### config.mk
export PLATFORM = asap7
export DESIGN_NAME = divisor_sequencial8
export DESIGN_NICKNAME = d
export VERILOG_FILES = /design/src/rtl/divisor_sequencial8.sv
export SDC_FILE = /design/constraint.sdc
export NUM_CORES = 1
export LEC_CHECK = 0
export ABC_AREA = 0
export BUFFER_PORTS_ARGS = -buffer_cell BUFx4_ASAP7_75t_R
export CORE_ASPECT_RATIO = 1.1
export CORE_MARGIN = 1.2
export CORE_UTILIZATION = 30
export CORNER = BC
export DETAILED_ROUTE_END_ITERATION = 7
export SLEW_MARGIN = 20
export SYNTH_ARGS = -nofsm -noshare
export SYNTH_HDL_FRONTEND = slang
export SYNTH_SLANG_ARGS = --single-unit
### constraint.sdc
# times in ps, capacitances in fF
create_clock -name CLOCK -period 350 [get_ports CLOCK]
set_input_delay 35 -clock CLOCK [delete_from_list [all_inputs] [get_ports CLOCK]]
set_output_delay 35 -clock CLOCK [all_outputs]
set_load 1 [all_outputs]
### src/rtl/divisor_sequencial8.sv
// Sequential restoring divider, one quotient bit per clock.
// Responder side of the START/Pronto handshake used by the RPN control path:
// the requester pulses START with A and B valid, then waits for Pronto and
// picks up Quociente, Resto, Erro and TemResto.
//
// state      | meaning
// -----------+------------------------------------------------------------
// OCIOSO     | idle after reset, waiting for START
// CALCULA    | one restoring step per edge, LARGURA steps in total
// DIV_ZERO   | divisor was 0; one-cycle pause before publishing the error
// CONCLUIDO  | results published, Pronto held; START here starts a new op
//
// DIV_ZERO keeps the divide-by-zero latency at one cycle (Pronto after the
// edge following acceptance) without raising Ocupado.
// LARGURA must be at least 2.

module divisor_sequencial8 #(
   parameter int LARGURA = 8
) (
   input  logic               CLOCK,
   input  logic               RESET,
   input  logic               START,
   input  logic [LARGURA-1:0] A,
   input  logic [LARGURA-1:0] B,
   output logic [LARGURA-1:0] Quociente,
   output logic [LARGURA-1:0] Resto,
   output logic               Erro,
   output logic               TemResto,
   output logic               Ocupado,
   output logic               Pronto
);

   localparam int CNT_W = (LARGURA > 1) ? $clog2(LARGURA) : 1;
   localparam logic [CNT_W-1:0] ULTIMO = CNT_W'(LARGURA - 1);

   typedef enum logic [1:0] {
      OCIOSO    = 2'd0,
      CALCULA   = 2'd1,
      DIV_ZERO  = 2'd2,
      CONCLUIDO = 2'd3
   } estado_t;

   estado_t            estado, estado_prox;

   // dividendo doubles as the quotient: dividend bits leave at the MSB while
   // quotient bits enter at the LSB.
   logic [LARGURA-1:0] dividendo, dividendo_prox;
   logic [LARGURA-1:0] divisor, divisor_prox;
   logic [LARGURA-1:0] parcial, parcial_prox;
   logic [CNT_W-1:0]   contador, contador_prox;

   logic [LARGURA-1:0] quociente_prox, resto_prox;
   logic               erro_prox, tem_resto_prox, ocupado_prox, pronto_prox;

   // One restoring step. The shifted partial remainder carries an extra bit
   // so the compare cannot overflow; after a successful subtract the result
   // is below the divisor, so the low LARGURA bits of the difference suffice.
   logic [LARGURA:0]   deslocado;
   logic               cabe;
   logic [LARGURA-1:0] subtraido;
   logic [LARGURA-1:0] parcial_passo;
   logic [LARGURA-1:0] quociente_passo;

   // Datapath for a single restoring iteration.
   always_comb begin
      deslocado       = {parcial, dividendo[LARGURA-1]};
      cabe            = (deslocado >= {1'b0, divisor});
      subtraido       = deslocado[LARGURA-1:0] - divisor;
      parcial_passo   = cabe ? subtraido : deslocado[LARGURA-1:0];
      quociente_passo = {dividendo[LARGURA-2:0], cabe};
   end

   // Next-state and next-output logic; everything holds unless changed.
   always_comb begin
      estado_prox    = estado;
      dividendo_prox = dividendo;
      divisor_prox   = divisor;
      parcial_prox   = parcial;
      contador_prox  = contador;
      quociente_prox = Quociente;
      resto_prox     = Resto;
      erro_prox      = Erro;
      tem_resto_prox = TemResto;
      ocupado_prox   = Ocupado;
      pronto_prox    = Pronto;

      unique case (estado)
         OCIOSO, CONCLUIDO: begin
            if (START) begin
               dividendo_prox = A;
               divisor_prox   = B;
               parcial_prox   = '0;
               contador_prox  = '0;
               pronto_prox    = 1'b0;
               if (B == '0) begin
                  estado_prox  = DIV_ZERO;
                  ocupado_prox = 1'b0;
               end else begin
                  estado_prox  = CALCULA;
                  ocupado_prox = 1'b1;
               end
            end
         end

         CALCULA: begin
            parcial_prox   = parcial_passo;
            dividendo_prox = quociente_passo;
            contador_prox  = contador + CNT_W'(1);
            if (contador == ULTIMO) begin
               estado_prox    = CONCLUIDO;
               quociente_prox = quociente_passo;
               resto_prox     = parcial_passo;
               erro_prox      = 1'b0;
               tem_resto_prox = (parcial_passo != '0);
               ocupado_prox   = 1'b0;
               pronto_prox    = 1'b1;
            end
         end

         DIV_ZERO: begin
            estado_prox    = CONCLUIDO;
            quociente_prox = '0;
            resto_prox     = dividendo;
            erro_prox      = 1'b1;
            tem_resto_prox = (dividendo != '0);
            ocupado_prox   = 1'b0;
            pronto_prox    = 1'b1;
         end

         default: begin
            estado_prox = OCIOSO;
         end
      endcase
   end

   // State, working registers and published outputs; reset drops everything.
   always_ff @(posedge CLOCK or negedge RESET) begin
      if (!RESET) begin
         estado    <= OCIOSO;
         dividendo <= '0;
         divisor   <= '0;
         parcial   <= '0;
         contador  <= '0;
         Quociente <= '0;
         Resto     <= '0;
         Erro      <= 1'b0;
         TemResto  <= 1'b0;
         Ocupado   <= 1'b0;
         Pronto    <= 1'b0;
      end else begin
         estado    <= estado_prox;
         dividendo <= dividendo_prox;
         divisor   <= divisor_prox;
         parcial   <= parcial_prox;
         contador  <= contador_prox;
         Quociente <= quociente_prox;
         Resto     <= resto_prox;
         Erro      <= erro_prox;
         TemResto  <= tem_resto_prox;
         Ocupado   <= ocupado_prox;
         Pronto    <= pronto_prox;
      end
   end

endmodule

## Yosys cells after proc, flatten, opt, wreduce, memory -nomap -nowiden

Cells that the tools add are included.

| cells by class | value |
|---|---|
| order comparisons | 1 |
| multiplexer cells | 25 |
| eq/ne operators | 6 |
| reductions and logical operators | 11 |
| add/sub/neg operators | 2 |

Operators by type and width:

| operator | count |
|---|---|
| case mux 8 bit (2 select lines) | 4 |
| two-way mux 8 bit | 5 |
| nonzero test 8 bit | 2 |
| greater-or-equal comparator 9 x 8 -> 1 bit | 1 |
| zero test 8 bit | 1 |
| AND reduction 2 bit | 4 |
| subtractor 8 bit | 1 |
| two-way mux 1 bit | 6 |
| two-way mux 2 bit | 3 |
| case mux 1 bit (3 select lines) | 2 |
| case mux 2 bit (3 select lines) | 1 |
| case mux 3 bit (2 select lines) | 1 |
| == test 2 bit (second input constant) | 2 |
| inequality test 2 bit (second input constant) | 2 |
| case mux 1 bit (2 select lines) | 2 |
| nonzero test 2 bit | 2 |
| adder 3 x 1 -> 3 bit (second input constant) | 1 |
| == test 3 bit (second input constant) | 1 |
| two-way mux 3 bit | 1 |
| == test 2 x 1 -> 1 bit (second input constant) | 1 |
| zero test 2 bit | 1 |
| OR reduction 2 bit | 1 |

| word-level totals | value |
|---|---|
| register bits after elaboration | 49 |
| output and inout bits | 20 |

## Depth between registers and ports, before layout

Gate-level depths: netlist of run 1.

| depth | value |
|---|---|
| depth after elaboration | 5 |
| mapped depth | 11 |
| mapped depth without buffers | 11 |

## Worst setup path before layout of run 1

Ideal clock, no wire load.

| timing | value |
|---|---|
| path kind | reg2reg |
| start | register divisor[0] |
| end | register TemResto |
| required time | 334.4 ps |
| slack | 77.1 ps |
| setup time | 15.6 ps |
| data arrival time | 257.3 ps |
| stages on the path, launching flop included | 12 |
| path buffers | 0 |
| path through | DFFASRHQNx1 INVx1 AND2x2 FAx1 MAJx2 OA211x2 OA21x2 AO21x1 AO32x1 OA221x2 OA211x2 OAI22x1 |

| between the ends | value |
|---|---|
| cells in the longest elaborated chain, start to end | 5 |

RTL lines:

| element | RTL line | RTL |
|---|---|---|
| start, declared | 48 | `logic [LARGURA-1:0] divisor, divisor_prox;` |
| start signal, assigned | 153 | `divisor <= divisor_prox;` |
| subtractor 8 bit or greater-or-equal comparator 9 x 8 -> 1 bit (tied branches) | 68, 67 |  |
| two-way mux 8 bit * | 69 | `parcial_passo = cabe ? subtraido : deslocado[LARGURA-1:0];` |
| nonzero test 8 bit * | 114 | `tem_resto_prox = (parcial_passo != '0);` |
| two-way mux 1 bit * | 109 | `if (contador == ULTIMO) begin` |
| case mux 1 bit (2 select lines) * | 87 | `unique case (estado)` |
| end signal, assigned | 159 | `TemResto <= tem_resto_prox;` |
| end, declared | 28 | `output logic TemResto,` |

Mark *: on every way between the ends. The rest lies on a longest branch, timed or not. The select of a mux whose other input is x is not followed.
A chain may end at the register's enable or synchronous reset.

## Final worst setup path of run 1

| timing | value |
|---|---|
| start | register dividendo[7] |
| end | register TemResto |

| between the ends | value |
|---|---|
| cells in the longest elaborated chain, start to end | 5 |

RTL lines:

| element | RTL line | RTL |
|---|---|---|
| start, declared | 47 | `logic [LARGURA-1:0] dividendo, dividendo_prox;` |
| start signal, assigned | 152 | `dividendo <= dividendo_prox;` |
| subtractor 8 bit or greater-or-equal comparator 9 x 8 -> 1 bit (tied branches) | 68, 67 |  |
| two-way mux 8 bit | 69 |  |
| nonzero test 8 bit | 114 |  |
| two-way mux 1 bit | 109 |  |
| case mux 1 bit (2 select lines) * | 87 |  |

Marks and branches as above.

==> results list, run 1 <==
- Result of the run: finished, final reports clean
- Of the total synthesized cell area, the portion taken by full adders, half adders and majority gates is 0.0219.
- Remaining routing DRC violations: 0
- Worst EP required: 381 ps
- Summing internal, switching and leakage power gives 1.52 mW.
* Worst-path cell chain: AND2x2, FAx1, MAJx2, OA211x2, OA21x2, AO21x1, AO32x1, OA221x2, OA211x2, OAI22x1
- Dividing the detail-routed wire length by the instance count gives 1.96 um.
- Layout cell share with drive strength beyond 1: 0.323
* Yosys warning count: 1
* Finished Core Util: 0.363
- After global routing the overflow that remains totals 0.
- The count of nets left with antenna violations once routing finished came out at 0.
* Final antenna diode count: 0
* Combinational family with the most area after synthesis: compound AO/OA/AOI/OAI gates
* Number of synthesized register bits: 49
- The number of global-route vias before repair was 3030.
- The largest individual stage delay along the critical path comes from the cell DFFASRHQNx1_ASAP7_75t_R.
- The die covers 216 um2.
* CP Class: reg2reg
* Startpoint of the lowest-slack register-to-register path: dividendo[7]
* Longest individual stage delay on the worst path: 67 ps
- Stages on worst setup path: 10
* Synth unique cells: 44
- Count of endpoints failing hold in the final timing report: 0
- Post-layout min period: 292 ps
- Post-synthesis xor/xnor area fraction: 0.0614
- STA classifies the critical path endpoint as a flop.
- Number of rows in the core area: 47
* First-pass GRT wire length: 1500 um
* Cell repeated most along the worst path: OA211x2_ASAP7_75t_R
* Cell types occupying the most area after synthesis: DFFASRHQNx1_ASAP7_75t_R, OAI22x1_ASAP7_75t_R, OA211x2_ASAP7_75t_R
* Worst-path fanout max: 8
- Library cell occupying the most area in the post-synthesis netlist: DFFASRHQNx1_ASAP7_75t_R
- Total Routing Usage GR: 0.0549
* Sum of buffers and inverters on the critical path: 0
* Overall die width: 14.1 um
- Clock tree synthesis found a total of 49 sinks.
- TritonCTS created 5 clock buffers.
- The HPWL after detailed placement is 712 um.
* Final count of negative-setup-slack endpoints: 0
* Drt first pass iters: 4
- In this run the tool buffered the top-level ports with 38 buffer cells.
- Average via count per standard cell: 6.41
- Data arrival time of the worst path: 323 ps
- In this run the vertical extent of the chip is 15.3 um.
* Worst vdd ir: 4.84 mV
- WL final: 945 um
- Final period utilization: 0.834
* Max-Cap Viols: 0
- Fin. max-slew vios: 0
- Dividing total power by cell area gives a power density of 28300 nW/um2.
- Setup total negative slack on the finished layout was measured at 0 ps.
- Final setup skew: 3.22 ps
- TritonCTS built the clock tree.
- Gates resized during post-CTS repair numbered 0.
- Counting along the longest clock path gives a buffer depth of 2.
- Filler cell count: 739
* Clock-pin slew on the worst setup and hold paths: 23 ps
* Cell family contributing the most delay on the critical path: compound AO/OA/AOI/OAI gates
- For this run, the register share of the synthesized area comes to 0.409.
* Worst hold path type: in2async
- The mapped netlist covers 45.4 um2.
- Critical Path Source: dividendo[7]
* Routability congestion estimate: 0.586
* Leak: 26.2 nW
* Synthesized-area fraction occupied by and/or/nand/nor cells: 0.165
- Length in cells of the worst reg-to-reg path: 10
- Worst slew slack as a fraction of its limit: 0.685
- I/O pin cnt: 39
* Clock root buffer master: BUFx4_ASAP7_75t_R
* DRC violation total after the first TritonRoute iteration: 131
* Post-synthesis compound-gate area fraction: 0.265
- Yosys top cell area share: 0.409
- The setup check on the worst reg-to-reg path leaves a slack of 58 ps.
* Placeable Area: 148 um2
* Pin count of the biggest net entering global routing: 50
* Setup repair after global routing missed its margin: false
- Relative to the synthesized area, the layout overhead comes to 18.3%.
- Static timing analysis puts the maximum clock frequency at 3420 MHz.
- A synthesized cell averages 0.147 um2.
- Clock insertion delay at the later pin of the skew report: 45 ps
- The worst setup path is launched from a flop.
- The number of hold buffers added after CTS was 0.
- For this configuration, the core starts out at a cell density of 0.307.
- Buffers added to address setup during post-CTS repair amount to 0.
- In the final design database the tool counted 406 nets.
- Summing over every cut layer, the via total after detailed routing is 3085.
- Tightest Pin Transition: 101 ps
* Number of cells produced by synthesis: 308
- CTS built an H-tree with a depth of 2.
==> where the power goes <==
group | internal (mW) | total, mW | switching [mW] | leakage [nW]
Combinational | 0.490 | 0.910 | 0.420 | 19.9
Sequential | 0.343 | 0.480 | 0.138 | 5.57
Clock | 0.0521 | 0.128 | 0.0757 | 0.692
Total | 0.884 | 1.52 | 0.634 | 26.2
==> worst reg2reg max path, stage by stage, from the launching register on <==
cell and delay, ps:
DFFASRHQNx1_ASAP7_75t_R 67, AND2x2_ASAP7_75t_R 27, FAx1_ASAP7_75t_R 22, MAJx2_ASAP7_75t_R 27, OA211x2_ASAP7_75t_R 24, OA21x2_ASAP7_75t_R 17, AO21x1_ASAP7_75t_R 15, AO32x1_ASAP7_75t_R 23
OA221x2_ASAP7_75t_R 19, OA211x2_ASAP7_75t_R 28, OAI22x1_ASAP7_75t_R 10
==> state kept, by name, summed over array words and instances, names as in the netlist <==
name,flops
estado,2
Quociente,8
Pronto,1
parcial,8
dividendo,8
contador,3
Erro,1
Resto,8
TemResto,1
Ocupado,1
divisor,8
==> layout make-up <==
cell class	count	area, um2	area share
Sequential cell	49	18.6	0.346
Timing Repair Buffer	41	4.14	0.0772
Inverter	38	1.68	0.0312
Tap cell	94	2.74	0.0511
Tie cell	49	2.14	0.0399
Clock inverter	2	0.408	0.00761
Multi-Input combinational cell	202	23.3	0.434
Clock buffer	6	0.685	0.0128
==> cell usage in the layout, fill, tap and decap left out, types with 3 or more instances in the layout <==
cell | synthesis | layout
DFFASRHQNx1_ASAP7_75t_R | 49 | 49
TIEHIx1_ASAP7_75t_R | 1 | 49
BUFx4_ASAP7_75t_R | 0 | 43
INVx1_ASAP7_75t_R | 37 | 37
AO21x1_ASAP7_75t_R | 21 | 21
OA211x2_ASAP7_75t_R | 19 | 19
OAI22x1_ASAP7_75t_R | 18 | 18
AND2x2_ASAP7_75t_R | 17 | 17
NAND2x1_ASAP7_75t_R | 16 | 16
AOI21x1_ASAP7_75t_R | 15 | 15
NOR2x1_ASAP7_75t_R | 14 | 14
XNOR2x2_ASAP7_75t_R | 11 | 11
AND3x1_ASAP7_75t_R | 9 | 9
OA21x2_ASAP7_75t_R | 7 | 7
MAJx2_ASAP7_75t_R | 6 | 6
OR3x1_ASAP7_75t_R | 6 | 6
AOI211x1_ASAP7_75t_R | 5 | 5
XNOR2x1_ASAP7_75t_R | 4 | 4
OAI21x1_ASAP7_75t_R | 3 | 3
BUFx3_ASAP7_75t_R | 4 | 3
==> routing by layer <==
layer,GRT usage,vias to the layer above,wire (um)
M7,0,-,0
M6,0,0,0
M5,0.0198,0,43
M4,0.00983,41,46
M3,0.121,128,502
M2,0.114,1750,352
M1,-,1166,-
==> logic make-up after synthesis <==
logic type      Yosys count
flops                    49
xor+xnor                 17
fa+ha+maj                 7
other cells               1
compound gates           99
simple gates             79
buf+inv                  56
==> Yosys cell counts, drive strengths merged <==
library cell and count:
DFFASRHQN 49, INV 38, AO21 21, OA211 19, AND2 18, BUF 18, OAI22 18, NAND2 16
AOI21 15, XNOR2 15, NOR2 14, AND3 9, OR3 9, OA21 7, MAJ 6, AOI211 5
OR2 4, AND4 3, OAI21 3, AND5 2, AO221 2, AO22 2, AO32 2, AOI22 2
OR4 2, XOR2 2, FA 1, NAND3 1, OA221 1, OA22 1, OA31 1, OR5 1
TIEHI 1
==> worst paths after layout <==
path                                    to
worst min-delay path            divisor[6]
worst max-delay path              TemResto
max in group asynchronous         Resto[2]
worst min register to register    TemResto
min in group CLOCK              divisor[6]
worst max register to register    TemResto
==> through the flow <==
step	instance area [um2]	setup WS, ps	std cells	hold WS (ps)
after floorplan	47.5	77.1	356	18.1
after global placement	52.6	64.5	473	39.1
after detailed placement	52.6	63.4	473	39.0
after CTS	53.7	59.9	481	3.23
after global routing	53.7	50.0	481	2.94
final	53.7	58.0	481	1.20
No activity file was read; power rests on OpenSTA's default activity.
==> inputs of run 2 (changes only) <==
Clock period 350 ps to 235 ps, I/O delays scaled along.
==> run 2 against run 1 <==
  * The run now ends with setup timing unresolved
  * Flip-flop and latch count unchanged
  * Via count up 10%
  * Register-to-register slack worse by 88 ps
  * Worst hold slack better by 1.0 ps
  * Global-route usage up 0.42 points
  * Clock skew up 0.68 ps
  * Core utilization up 3.9 points
  * Largest power group unchanged
  * Highest routed layer unchanged
==> results list, run 2 (synthesis gave the netlist of run 1 again) <==
- Worst vdd ir: 7.52 mV (+55%)
- The total power consumption of the routed design is 2.66 mW (+75%).
- Via count of the routed design: 3397 (+10%)
- The clock slew seen by the registers of the worst setup and hold paths is 22 ps (about the same).
* Final setup skew: 3.89 ps (+0.679 ps)
* Worst EP required: 265 ps (-115 ps)
- The final critical-path share of the clock period was 1.13 (+0.295).
* Slowest cell on crit path: DFFASRHQNx1_ASAP7_75t_R
* Most common cell after layout, fill and taps aside: BUFx3_ASAP7_75t_R
* Worst-path fanout max: 4 (-4)
- The vertical die dimension was 15.3 um (unchanged).
- Wire length the detailed router placed on M2: 361 um (+2.6%)
- Failing checks: setup timing
* Clock root buffer master: BUFx4_ASAP7_75t_R
- The maximum clock insertion buffer count was 2 (unchanged).
* Remaining global-route overflow: 0 (unchanged)
- I/O pin cnt: 39 (unchanged)
- The combined global-route utilization of all metal layers was 0.0591 (+0.00418).
* Layout cell share with drive strength beyond 1: 0.426 (+0.103)
- STA classifies the critical path startpoint as a flop.
- TritonCTS Sinks: 49 (unchanged)
- Stages on worst setup path: 9 (-1)
- Cell repeated most along the worst path: OA211x2_ASAP7_75t_R
* CP Class: reg2reg
- The number of I/O port buffers is 38 (unchanged).
* Number of H-tree branching levels: 2 (unchanged)
* WL final: 1000 um (+5.8%)
- The largest incremental delay on the critical path is 56 ps (-10 ps).
* Wire length on M3: 546 um (+8.8%)
- Timing-limited maximum frequency: 3770 MHz (+10%)
- Drt first pass iters: 4 (unchanged)
- Setup repair after global routing missed its margin: true
- Placeable Area: 148 um2 (unchanged)
- The number of failing setup endpoints in the final timing report is 17 (+17).
* Routed wirelength normalized by instance count: 1.83 um (-6.9%)
- Final antenna diode count: 0 (unchanged)
- The number of maximum-capacitance violations is 0 (unchanged).
- The global placer's final weighted congestion is 0.596 (+1.7%).
- The area enclosed by the die boundary was 216 um2 (unchanged).
- The clock insertion delay at the later pin of the skew report was 45 ps (about the same).
* Pin count of the biggest net entering global routing: 50 (unchanged)
- Sum of buffers and inverters on the critical path: 1 (+1)
- TritonCTS built the clock tree.
- The number of pins with negative max-slew slack in the final report is 0 (unchanged).
- Final non-filler cell area: 59.5 um2 (+11%)
- Cell family contributing the most delay on the critical path: compound AO/OA/AOI/OAI gates
* Pwr/cell area: 44600 nW/um2 (+58%)
- # nets final: 472 (+16%)
- Detail Route M4 WL: 54 um (+17%)
- The remaining routing DRC violations was 0 (unchanged).
* Via count of the first global-routing pass: 3206 (+5.8%)
- The clock buffer count from CTS came to 5 (unchanged).
- The placed wire-length estimate was 793 um (+11%).
* Number of rows in the core area: 47 (unchanged)
* Worst slew slack as a fraction of its limit: 0.691 (+0.00541)
* Length in cells of the worst reg-to-reg path: 9 (-1)
- The final-report hold violation count was 0 (unchanged).
- The run finished, with violations left.
- Minimum hold slack: 2.22 ps (+1.02 ps)
- STA classifies the critical path endpoint as a flop.
- Average via count per standard cell: 6.21 (-3.2%)
- Data arrival time of the worst path: 296 ps (-27 ps)
* Layout Area Growth over Synthesis: 31.2%
* Tightest Pin Transition: 98.9 ps (-1.73 ps)
- In this run the worst hold path is classified as in2async.
* Worst-path cell chain: INVx1, OA211x2, OA31x2, OA21x2, OR2x2, AOI211x1, OA221x2, OA211x2, OAI22x1
- Most frequent cells in the layout: BUFx3_ASAP7_75t_R, DFFASRHQNx1_ASAP7_75t_R, TIEHIx1_ASAP7_75t_R
- Post-layout min period: 265 ps (-26.7 ps)
* Detail Route Antenna Nets: 0 (unchanged)
- The first-pass GRT wire length came to 1610 um (+7.4%).
- Minimum setup slack in the final design: -30.3 ps (-88.3 ps)
- Leak: 31.9 nW (+22%)
- Starting utilization of the core area: 0.307 (unchanged)
- The placed instance area is 57.4 um2 (+9.3%).
- Overall die width: 14.1 um (unchanged)
- The number of DRC violations after detailed-routing iteration 0 is 77 (-41%).
- The aggregate negative setup slack was -246 ps (-246 ps).
run 2: cell types whose count changed in the layout (fill, tap and decap cells not counted), sizes merged:
cell and delta:
BUF +66, CKINVDC -1, OR2 +1
run 2: area by class of cell:
| type | count | area (um2) |
|---|---|---|
| well taps | 94 | 2.74 |
| tie cells | 49 | 2.14 |
| fillers | 780 | 88.5 |
| multi-input cells | 203 | 23.6 |
| clock buffers | 7 | 0.816 |
| flip-flops and latches | 49 | 18.6 |
| inverters | 38 | 1.71 |
| clock inverters | 1 | 0.102 |
| repair buffers | 106 | 9.87 |
run 2: path summary, 6_finish.rpt:
path	startpoint	endpoint	slack, ps
min in group CLOCK	START	estado[1]	6
max in group asynchronous	RESET	Quociente[1]	207
worst min-delay path	RESET	divisor[7]	2
worst max-delay path	parcial[1]	TemResto	-30
worst min register to register	Resto[3]	Resto[3]	39
worst max register to register	parcial[1]	TemResto	-30
run 2: timing repair:
item                                    in CTS  in global routing
hold buffers                                 5                  0
pin swaps                                   19                  6
gates resized for setup                      1                  3
hold endpoints to repair                    53                  0
setup buffers                                6                  1
gates cloned                                 1                  0
endpoints found under the setup margin      17                 17
run 2: worst reg2reg max path, stage by stage, from the launching register on:
cell                     delay [ps]
DFFASRHQNx1_ASAP7_75t_R          56
INVx1_ASAP7_75t_R                19
OA211x2_ASAP7_75t_R              23
OA31x2_ASAP7_75t_R               25
OA21x2_ASAP7_75t_R               23
OR2x2_ASAP7_75t_R                23
AOI211x1_ASAP7_75t_R             20
OA221x2_ASAP7_75t_R              26
OA211x2_ASAP7_75t_R              26
OAI22x1_ASAP7_75t_R              11
run 2: routing by layer:
layer	part of all wire	up-vias	track usage
M3	0.55	153	0.130
M6	0	0	0
M4	0.054	39	0.0108
M5	0.038	0	0.0212
M1	-	1297	-
M2	0.36	1908	0.123
M7	0	-	0
run 2: metrics by stage:
stage / instances / setup slack (ps) / utilization
finish: 547 / -30.3 / 0.402
detailed placement: 527 / -28.5 / 0.388
global route: 547 / -35.0 / 0.402
global placement: 527 / -26.6 / 0.388
floorplan: 356 / -36.3 / -
CTS: 546 / -27.8 / 0.401
run 2: where the power goes:
part | internal, mW | leakage [nW] | switching [mW] | total (mW)
registers | 0.510 | 5.57 | 0.163 | 0.674
logic | 1.04 | 25.6 | 0.752 | 1.79
clock network | 0.0889 | 0.734 | 0.105 | 0.194
